File: src/rtl/note_scheduler_pkg.sv
// Shared constants and types for the rhythm-game note scheduler.
// Holds the pool geometry, the lane and control keycodes, the FSM state
// encoding and the chart ROM word layout.
package note_scheduler_pkg;

    localparam int unsigned N_SLOTS     = 8;
    localparam int unsigned SLOT_IDX_W  = $clog2(N_SLOTS);
    localparam int unsigned N_LANES     = 4;
    localparam int unsigned LANE_W      = 2;
    localparam int unsigned Y_W         = 10;
    localparam int unsigned NOTE_H      = 40;
    localparam int unsigned Y_START     = 100;
    localparam int unsigned Y_MAX       = 400;
    localparam int unsigned HIT_LO      = 340;
    localparam int unsigned SPEED       = 1;
    localparam int unsigned CHART_AW    = 8;
    localparam int unsigned CHART_DW    = 16;
    localparam int unsigned DELAY_W     = 12;
    localparam int unsigned CNT_W       = 16;
    localparam int unsigned COMBO_W     = 8;
    localparam int unsigned KEY_W       = 8;

    localparam logic [KEY_W-1:0] KEY_L       = 8'h50;
    localparam logic [KEY_W-1:0] KEY_D       = 8'h51;
    localparam logic [KEY_W-1:0] KEY_U       = 8'h52;
    localparam logic [KEY_W-1:0] KEY_R       = 8'h4F;
    localparam logic [KEY_W-1:0] START_KEY   = 8'h2C;
    localparam logic [KEY_W-1:0] RESTART_KEY = 8'h01;

    typedef logic [1:0] sched_state_t;
    localparam sched_state_t ST_IDLE  = 2'd0;
    localparam sched_state_t ST_FETCH = 2'd1;
    localparam sched_state_t ST_PLAY  = 2'd2;
    localparam sched_state_t ST_DONE  = 2'd3;

    typedef struct packed {
        logic                evt_end;
        logic                rsvd;
        logic [LANE_W-1:0]   lane;
        logic [DELAY_W-1:0]  delay;
    } chart_evt_t;

    // Keycode that presses a given lane (0=L 1=D 2=U 3=R).
    function automatic logic [KEY_W-1:0] lane_key(input logic [LANE_W-1:0] lane);
        case (lane)
            2'd0:    lane_key = KEY_L;
            2'd1:    lane_key = KEY_D;
            2'd2:    lane_key = KEY_U;
            default: lane_key = KEY_R;
        endcase
    endfunction

endpackage

File: src/rtl/note_scheduler_note_slot.sv
// One entry of the on-screen note pool.
// Ports: clk_i/reset_i (sync, active-high); clear_i empties the slot;
// spawn_i loads lane_i at Y_START into an empty slot; free_i retires an
// active note; move_i advances it by SPEED. active_o/lane_o/y_o are the
// registered slot contents; in_window_c_o and at_miss_c_o are
// combinational judgements of the current position.
module note_scheduler_note_slot
    import note_scheduler_pkg::*;
(
    input  logic              clk_i,
    input  logic              reset_i,
    input  logic              clear_i,
    input  logic              spawn_i,
    input  logic              free_i,
    input  logic              move_i,
    input  logic [LANE_W-1:0] lane_i,
    output logic              active_o,
    output logic [LANE_W-1:0] lane_o,
    output logic [Y_W-1:0]    y_o,
    output logic              in_window_c_o,
    output logic              at_miss_c_o
);

    // Thresholds on the sprite top: bottom edge is Y + NOTE_H.
    localparam logic [Y_W-1:0] HIT_Y  = Y_W'(HIT_LO - NOTE_H);
    localparam logic [Y_W-1:0] MISS_Y = Y_W'(Y_MAX - NOTE_H);

    logic              active_q, active_d;
    logic [LANE_W-1:0] lane_q, lane_d;
    logic [Y_W-1:0]    y_q, y_d;

    // Next slot contents; free has priority over move.
    always_comb begin
        active_d = active_q;
        lane_d   = lane_q;
        y_d      = y_q;
        if (clear_i) begin
            active_d = 1'b0;
            lane_d   = '0;
            y_d      = '0;
        end else if (spawn_i && !active_q) begin
            active_d = 1'b1;
            lane_d   = lane_i;
            y_d      = Y_W'(Y_START);
        end else if (active_q && free_i) begin
            active_d = 1'b0;
        end else if (active_q && move_i) begin
            y_d = y_q + Y_W'(SPEED);
        end
    end

    always_ff @(posedge clk_i) begin
        if (reset_i) begin
            active_q <= 1'b0;
            lane_q   <= '0;
            y_q      <= '0;
        end else begin
            active_q <= active_d;
            lane_q   <= lane_d;
            y_q      <= y_d;
        end
    end

    assign active_o      = active_q;
    assign lane_o        = lane_q;
    assign y_o           = y_q;
    assign in_window_c_o = active_q && (y_q >= HIT_Y) && (y_q < MISS_Y);
    assign at_miss_c_o   = active_q && (y_q >= MISS_Y);

endmodule

File: src/rtl/note_scheduler.sv
// Rhythm-game note scheduler: walks a chart ROM of {lane, delay} events,
// spawns notes into a pool of N_SLOTS slots, moves them each frame and
// judges lane keypresses as hits or misses.
// Ports: frame_clk_i/reset_i (sync, active-high); keycode_i and
// keycode_second_i are the two USB keycodes; chart_addr_o/chart_data_i
// access the chart ROM; slot_active_o/slot_lane_o/slot_y_o expose the pool
// to the sprite mapper; hit_count_o/miss_count_o/combo_o are the score
// totals; busy_o is high in FETCH/PLAY, done_o in DONE.
module note_scheduler
    import note_scheduler_pkg::*;
(
    input  logic                      frame_clk_i,
    input  logic                      reset_i,
    input  logic [KEY_W-1:0]          keycode_i,
    input  logic [KEY_W-1:0]          keycode_second_i,
    output logic [CHART_AW-1:0]       chart_addr_o,
    input  logic [CHART_DW-1:0]       chart_data_i,
    output logic [N_SLOTS-1:0]        slot_active_o,
    output logic [LANE_W*N_SLOTS-1:0] slot_lane_o,
    output logic [Y_W*N_SLOTS-1:0]    slot_y_o,
    output logic [CNT_W-1:0]          hit_count_o,
    output logic [CNT_W-1:0]          miss_count_o,
    output logic [COMBO_W-1:0]        combo_o,
    output logic                      busy_o,
    output logic                      done_o
);

    localparam int unsigned CNT_SUM_W   = CNT_W + 1;
    localparam int unsigned COMBO_SUM_W = COMBO_W + 1;

    sched_state_t          state_q, state_d;
    logic [CHART_AW-1:0]   chart_addr_q, chart_addr_d;
    logic [DELAY_W-1:0]    countdown_q, countdown_d;
    logic [LANE_W-1:0]     next_lane_q, next_lane_d;
    logic                  chart_end_q, chart_end_d;
    logic [N_LANES-1:0]    pressed_q, pressed_c, press_edge_c;
    logic [CNT_W-1:0]      hit_q, hit_d, miss_q, miss_d;
    logic [COMBO_W-1:0]    combo_q, combo_d;
    logic                  busy_q, busy_d, done_q, done_d;

    logic [N_SLOTS-1:0]    slot_active, in_win, at_miss;
    logic [LANE_W-1:0]     slot_lane [N_SLOTS];
    logic [Y_W-1:0]        slot_y    [N_SLOTS];
    logic [N_SLOTS-1:0]    slot_spawn, slot_free, hit_free;
    logic                  slot_clear, slot_move, clear_cnt, drop;
    logic [3:0]            miss_inc, miss_pop;
    logic [2:0]            hit_inc, hit_cnt;
    logic                  free_found;
    logic [SLOT_IDX_W-1:0] free_idx;
    logic                  sel_found;
    logic [SLOT_IDX_W-1:0] sel_idx;
    logic [Y_W-1:0]        sel_y;
    logic [CNT_SUM_W-1:0]  hit_sum, miss_sum;
    logic [COMBO_SUM_W-1:0] combo_sum;

    chart_evt_t evt_c;
    logic       unused_rsvd;
    assign evt_c       = chart_evt_t'(chart_data_i);
    assign unused_rsvd = evt_c.rsvd;

    // Note pool.
    for (genvar g = 0; g < N_SLOTS; g++) begin : g_slot
        note_scheduler_note_slot u_slot (
            .clk_i         (frame_clk_i),
            .reset_i       (reset_i),
            .clear_i       (slot_clear),
            .spawn_i       (slot_spawn[g]),
            .free_i        (slot_free[g]),
            .move_i        (slot_move),
            .lane_i        (next_lane_q),
            .active_o      (slot_active[g]),
            .lane_o        (slot_lane[g]),
            .y_o           (slot_y[g]),
            .in_window_c_o (in_win[g]),
            .at_miss_c_o   (at_miss[g])
        );
        assign slot_lane_o[LANE_W*g +: LANE_W] = slot_lane[g];
        assign slot_y_o[Y_W*g +: Y_W]          = slot_y[g];
    end

    // Lane press detection from either keycode; only rising edges judge.
    always_comb begin
        pressed_c = '0;
        for (int l = 0; l < N_LANES; l++) begin
            pressed_c[l] = (keycode_i == lane_key(LANE_W'(l))) ||
                           (keycode_second_i == lane_key(LANE_W'(l)));
        end
        press_edge_c = pressed_c & ~pressed_q;
    end

    // Per-lane pick of the in-window note nearest the miss line (ties -> lowest index).
    always_comb begin
        hit_free  = '0;
        hit_cnt   = '0;
        sel_found = 1'b0;
        sel_idx   = '0;
        sel_y     = '0;
        for (int l = 0; l < N_LANES; l++) begin
            sel_found = 1'b0;
            sel_idx   = '0;
            sel_y     = '0;
            for (int i = 0; i < N_SLOTS; i++) begin
                if (in_win[i] && (slot_lane[i] == LANE_W'(l)) &&
                    (!sel_found || (slot_y[i] > sel_y))) begin
                    sel_found = 1'b1;
                    sel_idx   = SLOT_IDX_W'(i);
                    sel_y     = slot_y[i];
                end
            end
            if (press_edge_c[l] && sel_found) begin
                hit_free[sel_idx] = 1'b1;
                hit_cnt           = hit_cnt + 3'd1;
            end
        end
    end

    // Lowest-index empty slot and count of notes past the miss line.
    always_comb begin
        free_found = 1'b0;
        free_idx   = '0;
        miss_pop   = '0;
        for (int i = N_SLOTS - 1; i >= 0; i--) begin
            if (!slot_active[i]) begin
                free_found = 1'b1;
                free_idx   = SLOT_IDX_W'(i);
            end
            miss_pop = miss_pop + 4'(at_miss[i]);
        end
    end

    // Scheduler FSM next state and slot controls.
    always_comb begin
        state_d      = state_q;
        chart_addr_d = chart_addr_q;
        countdown_d  = countdown_q;
        next_lane_d  = next_lane_q;
        chart_end_d  = chart_end_q;
        slot_clear   = 1'b0;
        slot_spawn   = '0;
        slot_free    = '0;
        slot_move    = 1'b0;
        clear_cnt    = 1'b0;
        drop         = 1'b0;
        miss_inc     = '0;
        hit_inc      = '0;
        case (state_q)
            ST_IDLE: begin
                if (keycode_i == START_KEY) begin
                    state_d      = ST_FETCH;
                    slot_clear   = 1'b1;
                    clear_cnt    = 1'b1;
                    chart_end_d  = 1'b0;
                    countdown_d  = '0;
                    chart_addr_d = '0;
                end
            end
            ST_FETCH: begin
                next_lane_d = evt_c.lane;
                countdown_d = evt_c.delay;
                if (evt_c.evt_end) begin
                    chart_end_d = 1'b1;
                end
                state_d = ST_PLAY;
            end
            ST_PLAY: begin
                slot_free = at_miss | hit_free;
                slot_move = 1'b1;
                miss_inc  = miss_pop;
                hit_inc   = hit_cnt;
                if (chart_end_q && (slot_active == '0)) begin
                    state_d = ST_DONE;
                end else if (!chart_end_q) begin
                    if (countdown_q == '0) begin
                        if (free_found) begin
                            slot_spawn[free_idx] = 1'b1;
                        end else begin
                            drop = 1'b1;
                        end
                        chart_addr_d = chart_addr_q + CHART_AW'(1);
                        state_d      = ST_FETCH;
                    end else begin
                        countdown_d = countdown_q - DELAY_W'(1);
                    end
                end
            end
            default: begin
                if (keycode_i == RESTART_KEY) begin
                    state_d      = ST_IDLE;
                    chart_addr_d = '0;
                end
            end
        endcase
        busy_d = (state_d == ST_FETCH) || (state_d == ST_PLAY);
        done_d = (state_d == ST_DONE);
    end

    // Saturating score totals; any miss or dropped spawn breaks the combo.
    always_comb begin
        hit_sum   = {1'b0, hit_q} + CNT_SUM_W'(hit_inc);
        miss_sum  = {1'b0, miss_q} + CNT_SUM_W'(miss_inc) + CNT_SUM_W'(drop);
        combo_sum = {1'b0, combo_q} + COMBO_SUM_W'(hit_inc);
        hit_d     = hit_sum[CNT_W] ? '1 : hit_sum[CNT_W-1:0];
        miss_d    = miss_sum[CNT_W] ? '1 : miss_sum[CNT_W-1:0];
        combo_d   = combo_sum[COMBO_W] ? '1 : combo_sum[COMBO_W-1:0];
        if ((miss_inc != '0) || drop) begin
            combo_d = '0;
        end
        if (clear_cnt) begin
            hit_d   = '0;
            miss_d  = '0;
            combo_d = '0;
        end
    end

    always_ff @(posedge frame_clk_i) begin
        if (reset_i) begin
            state_q      <= ST_IDLE;
            chart_addr_q <= '0;
            countdown_q  <= '0;
            next_lane_q  <= '0;
            chart_end_q  <= 1'b0;
            pressed_q    <= '0;
            hit_q        <= '0;
            miss_q       <= '0;
            combo_q      <= '0;
            busy_q       <= 1'b0;
            done_q       <= 1'b0;
        end else begin
            state_q      <= state_d;
            chart_addr_q <= chart_addr_d;
            countdown_q  <= countdown_d;
            next_lane_q  <= next_lane_d;
            chart_end_q  <= chart_end_d;
            pressed_q    <= pressed_c;
            hit_q        <= hit_d;
            miss_q       <= miss_d;
            combo_q      <= combo_d;
            busy_q       <= busy_d;
            done_q       <= done_d;
        end
    end

    assign chart_addr_o  = chart_addr_q;
    assign slot_active_o = slot_active;
    assign hit_count_o   = hit_q;
    assign miss_count_o  = miss_q;
    assign combo_o       = combo_q;
    assign busy_o        = busy_q;
    assign done_o        = done_q;

endmodule
File: config.mk
export PLATFORM = asap7
export DESIGN_NAME = note_scheduler
export DESIGN_NICKNAME = d
export VERILOG_FILES = /design/src/rtl/note_scheduler_pkg.sv /design/src/rtl/note_scheduler_note_slot.sv /design/src/rtl/note_scheduler.sv
export SDC_FILE = /design/constraint.sdc
export NUM_CORES = 1
export LEC_CHECK = 0
export BUFFER_PORTS_ARGS = -buffer_cell BUFx2_ASAP7_75t_R
export CAP_MARGIN = 25
export CELL_PAD_IN_SITES_DETAIL_PLACEMENT = 1
export CELL_PAD_IN_SITES_GLOBAL_PLACEMENT = 2
export CORE_MARGIN = 1.5
export CORE_UTILIZATION = 43
export CORNER = WC
export DETAILED_ROUTE_END_ITERATION = 8
export GPL_TIMING_DRIVEN = 1
export PLACE_DENSITY_LB_ADDON = 0.1
export SYNTH_ARGS = -nofsm -noshare
export SYNTH_HDL_FRONTEND = slang
export SYNTH_SLANG_ARGS = --single-unit
export TNS_END_PERCENT = 5
File: constraint.sdc
# times in ps, capacitances in fF
create_clock -name frame_clk_i -period 4100 [get_ports frame_clk_i]
set_input_delay 1025 -clock frame_clk_i [delete_from_list [all_inputs] [get_ports frame_clk_i]]
set_output_delay 1025 -clock frame_clk_i [all_outputs]
set_load 1 [all_outputs]
=== Word-level counts from Yosys, hierarchy flattened ===
Cells that the tools add are included.

* Register bits after elaboration: 175
* Word-level logic and storage cells: 646
* Output and inout port bits: 154

* Magnitude comparators: 62
* Add/subtract/negate cells: 24
* Reduce and logical (&&, ||, !) cells: 248
* Equal/unequal tests: 53
* Bitwise gates (word level): 15
* Multiplexer cells: 201

{| class="wikitable"
|+ Operator list
! kind !! number
|-
| $gt A10 B10 Y1 || 28
|-
| $mux W10 || 28
|-
| $mux W7 || 24
|-
| $ge A10 B9 Y1 const B || 16
|-
| $mux W8 || 16
|-
| $logic_and A1 B1 Y1 || 118
|-
| $mux W3 || 36
|-
| $add A10 B1 Y10 const B || 8
|-
| $lt A10 B9 Y1 const B || 8
|-
| $mux W1 || 76
|-
| $eq A8 B7 Y1 const B || 8
|-
| $mux W12 || 4
|-
| $eq A2 B2 Y1 const B || 19
|-
| $logic_not A1 Y1 || 36
|-
| $pmux W12 S3 || 1
|-
| $logic_or A1 B1 Y1 || 34
|-
| $reduce_bool A2 Y1 || 17
|-
| $mux W16 || 2
|-
| $or A8 B8 Y8 || 4
|-
| $reduce_and A2 Y1 || 16
|-
| $reduce_or A3 Y1 || 9
|-
| $pmux W8 S3 || 1
|-
| $eq A2 B1 Y1 const B || 10
|-
| $lt A3 B4 Y1 const B || 5
|-
| other kinds (33) || 79
|}

=== Longest topological paths before layout ===
Gate-level depths: netlist of the first run.

* Depth after elaboration: 49
* Mapped depth: 54
* Gate-level depth less buffers: 41

=== By module ===
From an unflattened synthesis of the first run, not the netlist that was laid out.

* Cells, all modules: 4033
* Area total of the unflattened synthesis: 435.752 um2

{| class="wikitable"
|+ Modules (own cells, without submodules)
! module !! cells an instance !! area an instance (um2) !! seq. area each (um2) !! times used
|-
| note_scheduler || 3310 || 350.328 || 20.704 || 1
|-
| note_scheduler_note_slot at g_slot[0].u_slot ... || 91 || 10.716 || 3.791 || 7
|-
| note_scheduler_note_slot at g_slot[7].u_slot || 86 || 10.410 || 3.791 || 1
|}

=== Worst setup path before layout of the first run ===
Ideal clock, no wire load.

* Path kind: flip-flop to flip-flop
* Start point: register g_slot[0].u_slot.y_q[8]
* End point: register g_slot[0].u_slot.y_q[7]
* Data arrival time: 2452.0 ps
* Period minus slack after synthesis: 2482.0 ps
* Library setup time: 30.0 ps
* Cell stages (with the launch flop): 52
* Path buffers: 11
* Data required time: 4070.0 ps
* Slack: 1618.0 ps
* Cells stage by stage: DFFHQNx1 BUFx6f OR4x1 OA221x2 OR4x1 BUFx4f AO33x2 BUFx4f OAI21x1 OA31x2 AO221x1 BUFx3 AO21x1 XNOR2x2 OR5x1 OAI21x1 OAI21x1 BUFx6f (+16 left out) OA21x2 AOI211x1 AND5x1 AO221x2 BUFx4f AO21x1 OA211x2 NOR3x1 AND4x1 AOI221x1 OR3x1 BUFx6f AO32x1 OR4x1 OR4x1 BUFx3 OR4x1 OAI21x1

* Word-level cells in the longest chain between the ends: 49

{| class="wikitable"
|+ RTL lines
! element !! line !! RTL
|-
| start: declaration || note_scheduler_note_slot.sv:30 || <nowiki>logic [Y_W-1:0] y_q, y_d;</nowiki>
|-
| start signal: assignment || note_scheduler_note_slot.sv:60 || <nowiki>y_q <= y_d;</nowiki>
|-
| $ge A10 B9 Y1 || note_scheduler_note_slot.sv:67 || <nowiki>assign in_window_c_o = active_q && (y_q >= HIT_Y) && (y_q < MISS_Y);</nowiki>
|-
| $logic_and A1 B1 Y1 (2 in series) || note_scheduler_note_slot.sv:67 ||
|-
| $logic_and A1 B1 Y1 || note_scheduler.sv:103 || <nowiki>if (in_win[i] && (slot_lane[i] == LANE_W'(l)) &&</nowiki>
|-
| $mux W10 or $mux W1 (tied branches) || note_scheduler.sv:103 ||
|-
| $gt A10 B10 Y1 or $logic_not A1 Y1 (tied branches) || note_scheduler.sv:104 || <nowiki>(!sel_found || (slot_y[i] > sel_y))) begin</nowiki>
|-
| $logic_or A1 B1 Y1 || note_scheduler.sv:104 ||
|-
| $logic_and A1 B1 Y1 || note_scheduler.sv:103 ||
|-
| $mux W10 or $mux W1 (tied branches) || note_scheduler.sv:103 ||
|-
| (+32 left out) || n/a ||
|-
| $mux W8 || note_scheduler.sv:110 || <nowiki>if (press_edge_c[l] && sel_found) begin</nowiki>
|-
| $or A8 B8 Y8 (no line) || n/a ||
|-
| $mux W8 || note_scheduler.sv:110 ||
|-
| $or A8 B8 Y8 (*) || note_scheduler.sv:166 || <nowiki>slot_free = at_miss | hit_free;</nowiki>
|-
| $mux W8 (*) || note_scheduler.sv:146 || <nowiki>case (state_q)</nowiki>
|-
| $logic_and A1 B1 Y1 (*) || note_scheduler_note_slot.sv:45 || <nowiki>end else if (active_q && free_i) begin</nowiki>
|-
| $not A1 Y1 (no line) (*) || n/a ||
|-
| $reduce_and A2 Y1 (no line) (*) || n/a ||
|}

Every way passes the cells marked *; elsewhere a longest branch is shown, timed or not.
A chain may end at the register's enable or synchronous reset.

=== Worst setup path after layout of the first run ===
* Start point: register g_slot[0].u_slot.y_q[6]
* End point: register g_slot[0].u_slot.y_q[7]

* Word-level cells in the longest chain between the ends: 49

{| class="wikitable"
|+ RTL lines
! element !! line
|-
| $ge A10 B9 Y1 || note_scheduler_note_slot.sv:67
|-
| $logic_and A1 B1 Y1 (2 in series) || note_scheduler_note_slot.sv:67
|-
| $logic_and A1 B1 Y1 || note_scheduler.sv:103
|-
| $mux W10 or $mux W1 (tied branches) || note_scheduler.sv:103
|-
| $gt A10 B10 Y1 or $logic_not A1 Y1 (tied branches) || note_scheduler.sv:104
|-
| $logic_or A1 B1 Y1 || note_scheduler.sv:104
|-
| $logic_and A1 B1 Y1 || note_scheduler.sv:103
|-
| $mux W10 or $mux W1 (tied branches) || note_scheduler.sv:103
|-
| (+32 left out) || n/a
|-
| $mux W8 || note_scheduler.sv:110
|-
| $or A8 B8 Y8 (no line) || n/a
|-
| $mux W8 || note_scheduler.sv:110
|-
| $or A8 B8 Y8 || note_scheduler.sv:166
|-
| $mux W8 || note_scheduler.sv:146
|-
| $logic_and A1 B1 Y1 || note_scheduler_note_slot.sv:45
|-
| $not A1 Y1 (no line) || n/a
|-
| $reduce_and A2 Y1 (no line) || n/a
|}

Parallel ways exist; a longest one is shown, timed or not.

==> out/results.ini, run 1 <==
[routing]
vias = 33460
wirelength_um = 13200
ant_nets = 0
drtIter0Drc = 813
viasPerCell = 9.25
wl_per_cell_um = 3.66
first_pass_iters = 4
drcViolationCount = 0

[finish]
layout-area-overhead-vs-synth_pct = 3.30
multi_input_area_sq_um = 285
fin_nets = 3378
diodes = 0
seq_area_sq_um = 51.0
final_common_cell = NAND2x1
fin_util_pct = 44.9
layout-drive-gt1-share_pct = 37.6
layout_common_cells = 278 x NAND2x1, 267 x INVx1, 258 x AO21x1
nFillCells = 5917
stdcell_count = 3618

[die]
die_x_um = 32.4
initial_core_util_pct = 43.4
io_pins = 188
die_area_sq_mm = 0.00105
core_region_area_sq_um = 855
rows = 108
die_y_um = 32.4

[grt]
m2_usage_pct = 34.3
grt_overflow = 0
grt_pass1_wl_um = 18800
grt_max_degree = 81
grt_pass1_vias = 29868
grt.m3_usage_pct = 30.5
use_m4_pct = 3.44
grt_usage_pct = 14.6
gr-max-usage-layer = M2

[flow_run]
drv_cap = 0

[clock_tree]
cts_resized = 0
postCtsHoldBufs = 0
clkTransAtPathRegs_ps = 24
cts_sinks = 175
postCtsSetupBuffers = 0
cts_buffers = 17
cts_tree = built
clk_latency_ps = 118
clockBufferDepth = 2
h-tree-depth = 4
cts-root-buf = BUFx8

[pwr]
powerDensity_mw_per_mm2 = 253
p_leak_nw = 6320
irDropWorstVdd_uv = 243

[logic_synthesis]
ys_types = 56
syn_area_sq_um = 371
ys_warn_count = 1
synth_area_leaders = DFFHQNx1 14%, NAND2x1 6.5%, AO21x1 6.1%
syn_inst = 3325
syn-num-nets = 3369
synth_top_area_share_pct = 13.7
synth-async-reset-ratio_pct = 0
synth_ff_type = DFFHQNx1
synth_seq_cells = 175
syn_area_per_cell_sq_um = 0.112
yosysSeqAreaShare_pct = 13.7
yosys.area.top_type = DFFHQNx1

[sta]
hold_ws_ps = 87.2
slew_violations = 0
fin_ws_ps = 810
relSlewSlack_pct = 17.3
max_freq_mhz = 304
fin_skew_ps = 11.9
post-route-period-util_pct = 80.2
min_period_ps = 3290
hold_viol = 0
fin_setup_tns_ps = 0
rsz0062_at_grt = no
setup-violations-final = 0
tightest_slew_ps = 265

[critical_path]
worstPathArrival_ps = 3380
cp_max_fo = 32
crit_path_frequent_cell = OA211x2
critPathKind = flop to flop
cpPeakStageDelay_ps = 147
cp-start-kind = flop
worstPathRequired_ps = 4189
endpoint_kind = flop
crit_slowest_cell = DFFHQNx1

[placement]
placed_cells = 3586
portBuffers = 186
dp.final_hpwl_um = 10400
place_ws_ps = 874
place.gp.congestion = 0.624

[run_status]
status = finished, final reports clean

[hold_path]
hp-class = flop to flop

cell families after synthesis:
family	synth area share [%]
compound gates	35.0
xor+xnor	5.73
fa+ha+maj	2.00
buf+inv	9.51
flops	13.7
simple gates	34.1
synth_stat cells (all sizes together) (94+ instances only):
| cell | instances |
|---|---|
| NOR2 | 150 |
| NAND2 | 278 |
| DFFHQN | 175 |
| AO21 | 259 |
| BUF | 266 |
| OR3 | 215 |
| XNOR2 | 129 |
| OA21 | 214 |
| OAI21 | 94 |
| INV | 269 |
| AOI21 | 94 |
| AND3 | 169 |
| AND2 | 202 |
| OA211 | 161 |
| OR2 | 114 |
through the flow:
| step | instance area, sq um | total power [W] |
|---|---|---|
| global placement | 374 | 0.0000494 |
| finish | 384 | 0.0000969 |
| CTS | 384 | 0.0000971 |
| floorplan | 371 | 0.0000489 |
| global route | 384 | 0.0000986 |
| detailed placement | 374 | 0.0000494 |
flip-flops by register name, indices dropped and copies added, names as in the netlist:
register                count
countdown_q                12
busy_o                      1
hit_count_o                16
g_slot.u_slot.active_o      8
miss_count_o               16
combo_o                     8
g_slot.u_slot.lane_o       16
g_slot.u_slot.y_o          80
done_o                      1
state_q                     2
pressed_q                   4
next_lane_q                 2
chart_end_q                 1
chart_addr_o                8
final timing paths:
path,slack [ps],to,depth (start not counted),start
setup / recovery,810,g_slot[0].u_slot.y_o[7],43,g_slot[0].u_slot.y_o[6]
hold / removal,87,hit_count_o[15],1,hit_count_o[15]
setup reg to reg,810,g_slot[0].u_slot.y_o[7],43,g_slot[0].u_slot.y_o[6]
hold reg to reg,87,hit_count_o[15],1,hit_count_o[15]
layout make-up:
type | instances | share of cell area [%]
multi-input cells | 2615 | 74.3
clock buffers | 21 | 1.76
inverters | 269 | 3.08
well taps | 271 | 2.06
clock inverters | 11 | 0.631
flip-flops and latches | 175 | 13.3
repair buffers | 256 | 4.88
worst max-delay path: cells and delay by family, from the launching register on:
family | cells | cell delay [ps]
AOI/OAI and AO/OA | 23 | 1593
and+or+nand+nor | 15 | 1122
buffers and inverters | 2 | 181
xor gates and xnor gates | 3 | 158
DFF | 1 | 147
power breakdown:
| part | total (W) | switching [W] | internal, W | leakage (nW) |
|---|---|---|---|---|
| logic | 0.00000772 | 0.00000127 | 0.000000736 | 5710 |
| clock network | 0.0000487 | 0.0000191 | 0.0000294 | 169 |
| registers | 0.0000404 | 0.0000000314 | 0.0000399 | 438 |
| total | 0.0000969 | 0.0000204 | 0.0000701 | 6320 |
per-layer routing:
| metal | wire length (um) | up-vias |
|---|---|---|
| M7 | 0 | - |
| M6 | 0 | 0 |
| M2 | 5070 | 19119 |
| M1 | - | 11890 |
| M5 | 321 | 0 |
| M3 | 6490 | 2197 |
| M4 | 1360 | 254 |
No activity file was read; power rests on OpenSTA's default activity.
==> run 2: changes to the inputs <==
--- a/config.mk
+++ b/config.mk
@@ -10,7 +10,7 @@
 export CELL_PAD_IN_SITES_DETAIL_PLACEMENT = 1
 export CELL_PAD_IN_SITES_GLOBAL_PLACEMENT = 2
 export CORE_MARGIN = 1.5
-export CORE_UTILIZATION = 43
+export CORE_UTILIZATION = 36
 export CORNER = WC
 export DETAILED_ROUTE_END_ITERATION = 8
 export GPL_TIMING_DRIVEN = 1
==> constraint.sdc (replaced) <==
# times in ps, capacitances in fF
create_clock -name frame_clk_i -period 3000 [get_ports frame_clk_i]
set_input_delay 750 -clock frame_clk_i [delete_from_list [all_inputs] [get_ports frame_clk_i]]
set_output_delay 750 -clock frame_clk_i [all_outputs]
set_load 1 [all_outputs]
==> run 2 against run 1 <==
  * Fmax increased by 12%
  * Flip-flop and latch count unchanged
  * Sequential power increased by 36%
  * Clock skew increased by 0.97 ps
  * Non-clock buffer count increased by 72
  * Critical path depth increased by 4
  * Register-to-register slack got worse by 740 ps
  * Total power increased by 31%
  * Clock-buffer cell count unchanged
  * Design area increased by 1.6%
  * Combinational power increased by 12%
==> out/results.ini, run 2 (synthesis results as in run 1) <==
[run_status]
status = finished, final reports clean

[die]
initial_core_util_pct = 36.3
rows = 118
die_y_um = 35.1
die_area_sq_mm = 0.00123
die_x_um = 35.1
io_pins = 188
core_region_area_sq_mm = 0.00102

[pwr]
total_power_w = 0.000127
irDropWorstVdd_uv = 459
p_leak_nw = 6460
powerDensity_mw_per_mm2 = 326

[clock_tree]
postCtsHoldBufs = 0
clockBufferDepth = 2
cts_tree = built
clkTransAtPathRegs_ps = 24
cts_sinks = 175
cts-root-buf = BUFx8
cts_buffers = 17
h-tree-depth = 4
clk_latency_ps = 121

[sta]
slew_violations = 0
hold_viol = 0
setup-violations-final = 0
fin_setup_tns_ps = 0
post-route-period-util_pct = 97.6
min_period_ps = 2928
relSlewSlack_pct = 29.2
rsz0062_at_grt = no
max_freq_mhz = 342
fin_skew_ps = 12.9
tightest_slew_ps = 226

[routing]
wl_per_cell_um = 3.79
vias = 33751
drtIter0Drc = 674
viasPerCell = 9.09
ant_nets = 0
first_pass_iters = 4
wirelength_um = 14100
drcViolationCount = 0

[hold_path]
hold_depth = 1
worstHoldStart = hit_count_o[15]
hp-class = flop to flop
worst_hold_path.endpoint = hit_count_o[15]

[critical_path]
reg2reg_to = g_slot[1].u_slot.y_o[7]
worst-path-buf-inv = 6
rrSetupSlack_ps = 72
crit_path_frequent_cell = BUFx2
rr_startpoint = g_slot[0].u_slot.y_o[6]
worstPathArrival_ps = 3021
r2r_cells = 47
crit_family = compound AO/OA/AOI/OAI gates
cpPeakStageDelay_ps = 115
cp_max_fo = 16
critPathKind = flop to flop
cp-start-kind = flop
worstPathRequired_ps = 3093
endpoint_kind = flop
crit_slowest_cell = DFFHQNx1

[finish]
largest_register_ffs = 80
layout-drive-gt1-share_pct = 39.1
layout-area-overhead-vs-synth_pct = 4.94
diodes = 0
fin_util_pct = 38.1
stdcell_count = 3715
layout_common_cells = 320 x BUFx2, 274 x NAND2x1, 267 x INVx1
fin_nets = 3450
final_common_cell = BUFx2

[placement]
placed_cells = 3657
portBuffers = 186
dp.final_hpwl_um = 11300
place.gp.congestion = 0.612

[grt]
grt_pass1_wl_um = 19700
grt_overflow = 0
grt_usage_pct = 13.1
grt_max_degree = 81
grt_pass1_vias = 29895

[flow_run]
drv_cap = 0

[run 2: area by class of cell]
type / instances / area [sq um]
clock buffer: 21 / 6.14
tap: 296 / 8.63
sequential: 175 / 51.0
clock inverter: 11 / 2.48
inverter: 269 / 11.8
fill: 6489 / 632
timing repair buffer: 328 / 24.3
multi-input combinational: 2615 / 285
[run 2: worst max-delay path by stage]
stage | depth (start not counted) | endpoint | start | slack (ps)
4_1_cts | 44 | g_slot[6].u_slot.y_o[5] | g_slot[0].u_slot.y_o[6] | 9
3_5_place_dp | 44 | g_slot[0].u_slot.y_o[7] | g_slot[0].u_slot.y_o[6] | 11
6_report | 47 | g_slot[1].u_slot.y_o[7] | g_slot[0].u_slot.y_o[6] | 72
5_1_grt | 45 | g_slot[0].u_slot.y_o[7] | g_slot[0].u_slot.y_o[6] | 5
3_3_place_gp | 44 | g_slot[0].u_slot.y_o[7] | g_slot[0].u_slot.y_o[6] | 32
2_1_floorplan | 51 | g_slot[0].u_slot.y_o[7] | g_slot[0].u_slot.y_o[8] | 518
[run 2: routing by layer]
| metal | wire, um | global-route usage, % | vias up |
|---|---|---|---|
| M1 | - | - | 12033 |
| M2 | 5580 | 30.7 | 19463 |
| M3 | 6880 | 27.2 | 2034 |
| M4 | 1320 | 3.62 | 221 |
| M5 | 305 | 1.99 | 0 |
| M6 | 0 | 0 | 0 |
| M7 | 0 | 0 | - |
[run 2: metrics by stage]
stage,cell area [sq um],hold slack (ps),setup slack [ps]
after detailed placement,379,85.5,11.0
after global placement,379,85.5,32.3
after CTS,387,87.0,9.01
final,390,86.8,71.9
after floorplan,371,80.7,518
after global routing,390,91.1,4.65
[run 2: where the power goes]
part	internal, W	total (W)	switching, W
registers	0.0000546	0.0000551	0.0000000433
logic	0.00000101	0.00000861	0.00000173
clock network	0.0000366	0.0000632	0.0000265
[run 2: timing repair]
action,in CTS,in global routing
setup buffers,0,26
setup endpoints to repair,0,51
gates resized for setup,0,7
==> run 3: changes to the inputs <==
--- a/config.mk
+++ b/config.mk
@@ -10,7 +10,7 @@
 export CELL_PAD_IN_SITES_DETAIL_PLACEMENT = 1
 export CELL_PAD_IN_SITES_GLOBAL_PLACEMENT = 2
 export CORE_MARGIN = 1.5
-export CORE_UTILIZATION = 36
+export CORE_UTILIZATION = 35
 export CORNER = WC
 export DETAILED_ROUTE_END_ITERATION = 8
 export GPL_TIMING_DRIVEN = 1
==> run 3 against run 2 <==
  * Largest cell class unchanged
  * Clock power is essentially flat
  * Critical path type unchanged
  * Non-clock buffer count is 8 lower
  * Sequential share of layout area barely moved
  * Clock skew up 2.9 ps
  * Worst setup slack better by 5.2 ps
  * Largest power group unchanged
  * Design area is 0.21% lower
==> out/results.ini, run 3 (synthesis results as in run 1) <==
[routing]
route.m3.wl_um = 7010
ant_nets = 0
viasPerCell = 9.13
wirelength_um = 14200
wl_m2_um = 5720
wl_per_cell_um = 3.83
first_pass_iters = 4
vias = 33874
m4_length_um = 1200
drtIter0Drc = 653
drcViolationCount = 0

[placement]
dp.final_hpwl_um = 11400
placed_cells = 3673
place_ws_ps = 23.8
place.gp.congestion = 0.619
portBuffers = 186

[sta]
fin_ws_ps = 77.2
min_period_ps = 2923
slew_violations = 0
tightest_slew_ps = 230
fin_setup_tns_ps = 0
max_freq_mhz = 342
rsz0062_at_grt = no
relSlewSlack_pct = 28.3
fin_skew_ps = 15.8
hold_viol = 0
hold_ws_ps = 86.9
post-route-period-util_pct = 97.4
setup-violations-final = 0

[clock_tree]
cts_sinks = 175
postCtsHoldBufs = 0
clkTransAtPathRegs_ps = 22
cts_tree = built
cts-root-buf = BUFx8
h-tree-depth = 4
clockBufferDepth = 2
cts_buffers = 17
clk_latency_ps = 124

[critical_path]
cpPeakStageDelay_ps = 108
worstPathRequired_ps = 3111
cp-start-kind = flop
rrSetupSlack_ps = 77
critPathKind = flop to flop
crit_slowest_cell = DFFHQNx1
rr_startpoint = g_slot[0].u_slot.y_o[5]
worstPathArrival_ps = 3034
worst-path-buf-inv = 6
endpoint_kind = flop
reg2reg_to = g_slot[5].u_slot.y_o[7]
crit_path_frequent_cell = OA211x2
crit_family = simple AND/OR/NAND/NOR gates
r2r_cells = 46
cp_max_fo = 17

[die]
io_pins = 188
die_area_sq_mm = 0.00127
rows = 120
initial_core_util_pct = 35.3
core_region_area_sq_mm = 0.00105
die_x_um = 35.6
die_y_um = 35.6

[pwr]
switchingPower_w = 0.0000274
total_power_w = 0.000127
p_int_w = 0.0000928
pwr-share-clk_pct = 49.7
irDropWorstVdd_uv = 401
powerDensity_mw_per_mm2 = 326
p_comb_share_pct = 6.8
p_leak_nw = 6440
seq_power_share_pct = 43.5
power_switching_share_pct = 21.6

[hold_path]
hold_depth = 1
worstHoldStart = hit_count_o[15]
hp-class = flop to flop
worst_hold_path.endpoint = hit_count_o[15]

[flow_run]
drv_cap = 0

[finish]
fin_nets = 3442
layout-area-overhead-vs-synth_pct = 4.72
final_common_cell = BUFx2
largest_register_ffs = 80
layout-drive-gt1-share_pct = 38.9
layout_common_cells = 311 x BUFx2, 276 x NAND2x1, 266 x INVx1
diodes = 0
stdcell_count = 3711

[grt]
grt_max_degree = 81
grt_usage_pct = 12.9
grt_pass1_wl_um = 19800
grt_pass1_vias = 29854
grt_overflow = 0

[run_status]
status = finished, final reports clean

run 3: cell count changes in the layout (fill, tap and decap cells not counted), sizes merged:
cell	previous run	this run
CKINVDC	6	5
BUF	349	342
INV	274	273
run 3: layout make-up:
| cell class | instances | area [sq um] |
|---|---|---|
| fillers | 6656 | 664 |
| multi-input cells | 2615 | 285 |
| flip-flops and latches | 175 | 51.0 |
| repair buffers | 320 | 23.7 |
| inverters | 269 | 11.8 |
| well taps | 301 | 8.78 |
| clock buffers | 22 | 6.34 |
| clock inverters | 9 | 2.08 |
run 3: worst max-delay path by stage:
stage	startpoint	end	slack, ps	cells after the start
2_1_floorplan	g_slot[0].u_slot.y_o[8]	g_slot[0].u_slot.y_o[7]	518	51
4_1_cts	g_slot[0].u_slot.y_o[4]	g_slot[3].u_slot.y_o[8]	11	43
3_3_place_gp	g_slot[0].u_slot.y_o[4]	g_slot[3].u_slot.y_o[8]	44	43
6_report	g_slot[0].u_slot.y_o[5]	g_slot[5].u_slot.y_o[7]	77	46
5_1_grt	g_slot[0].u_slot.y_o[5]	g_slot[5].u_slot.y_o[7]	4	46
3_5_place_dp	g_slot[0].u_slot.y_o[4]	g_slot[3].u_slot.y_o[8]	24	43
run 3: repair_timing:
item                       4_1_cts  5_1_grt
resized for setup                0        5
setup buffers                    0        7
setup endpoints to repair        0       46
run 3: through the flow:
step                      utilization, %  instance area, sq um
final                               36.9                   389
after global routing                36.9                   389
after CTS                           36.8                   388
after detailed placement            36.0                   380
after global placement              36.0                   380
after floorplan                        -                   371
run 3: per-layer routing:
metal / vias up / GRT usage, % / part of all wire, %
M6: 0 / 0 / 0
M3: 1972 / 27.0 / 49
M1: 12015 / - / -
M2: 19662 / 30.3 / 40
M4: 223 / 3.05 / 8.5
M5: 2 / 1.67 / 1.9
M7: - / 0 / 0
run 3: power by group through the flow:
stage	combinational (W)	sequential (W)	clock [W]
3_5_place_dp	0.00000861	0.0000569	0
3_3_place_gp	0.00000857	0.0000569	0
4_1_cts	0.00000861	0.0000551	0.0000637
6_report	0.00000860	0.0000551	0.0000630
2_1_floorplan	0.00000771	0.0000568	0
5_1_grt	0.00000875	0.0000550	0.0000658
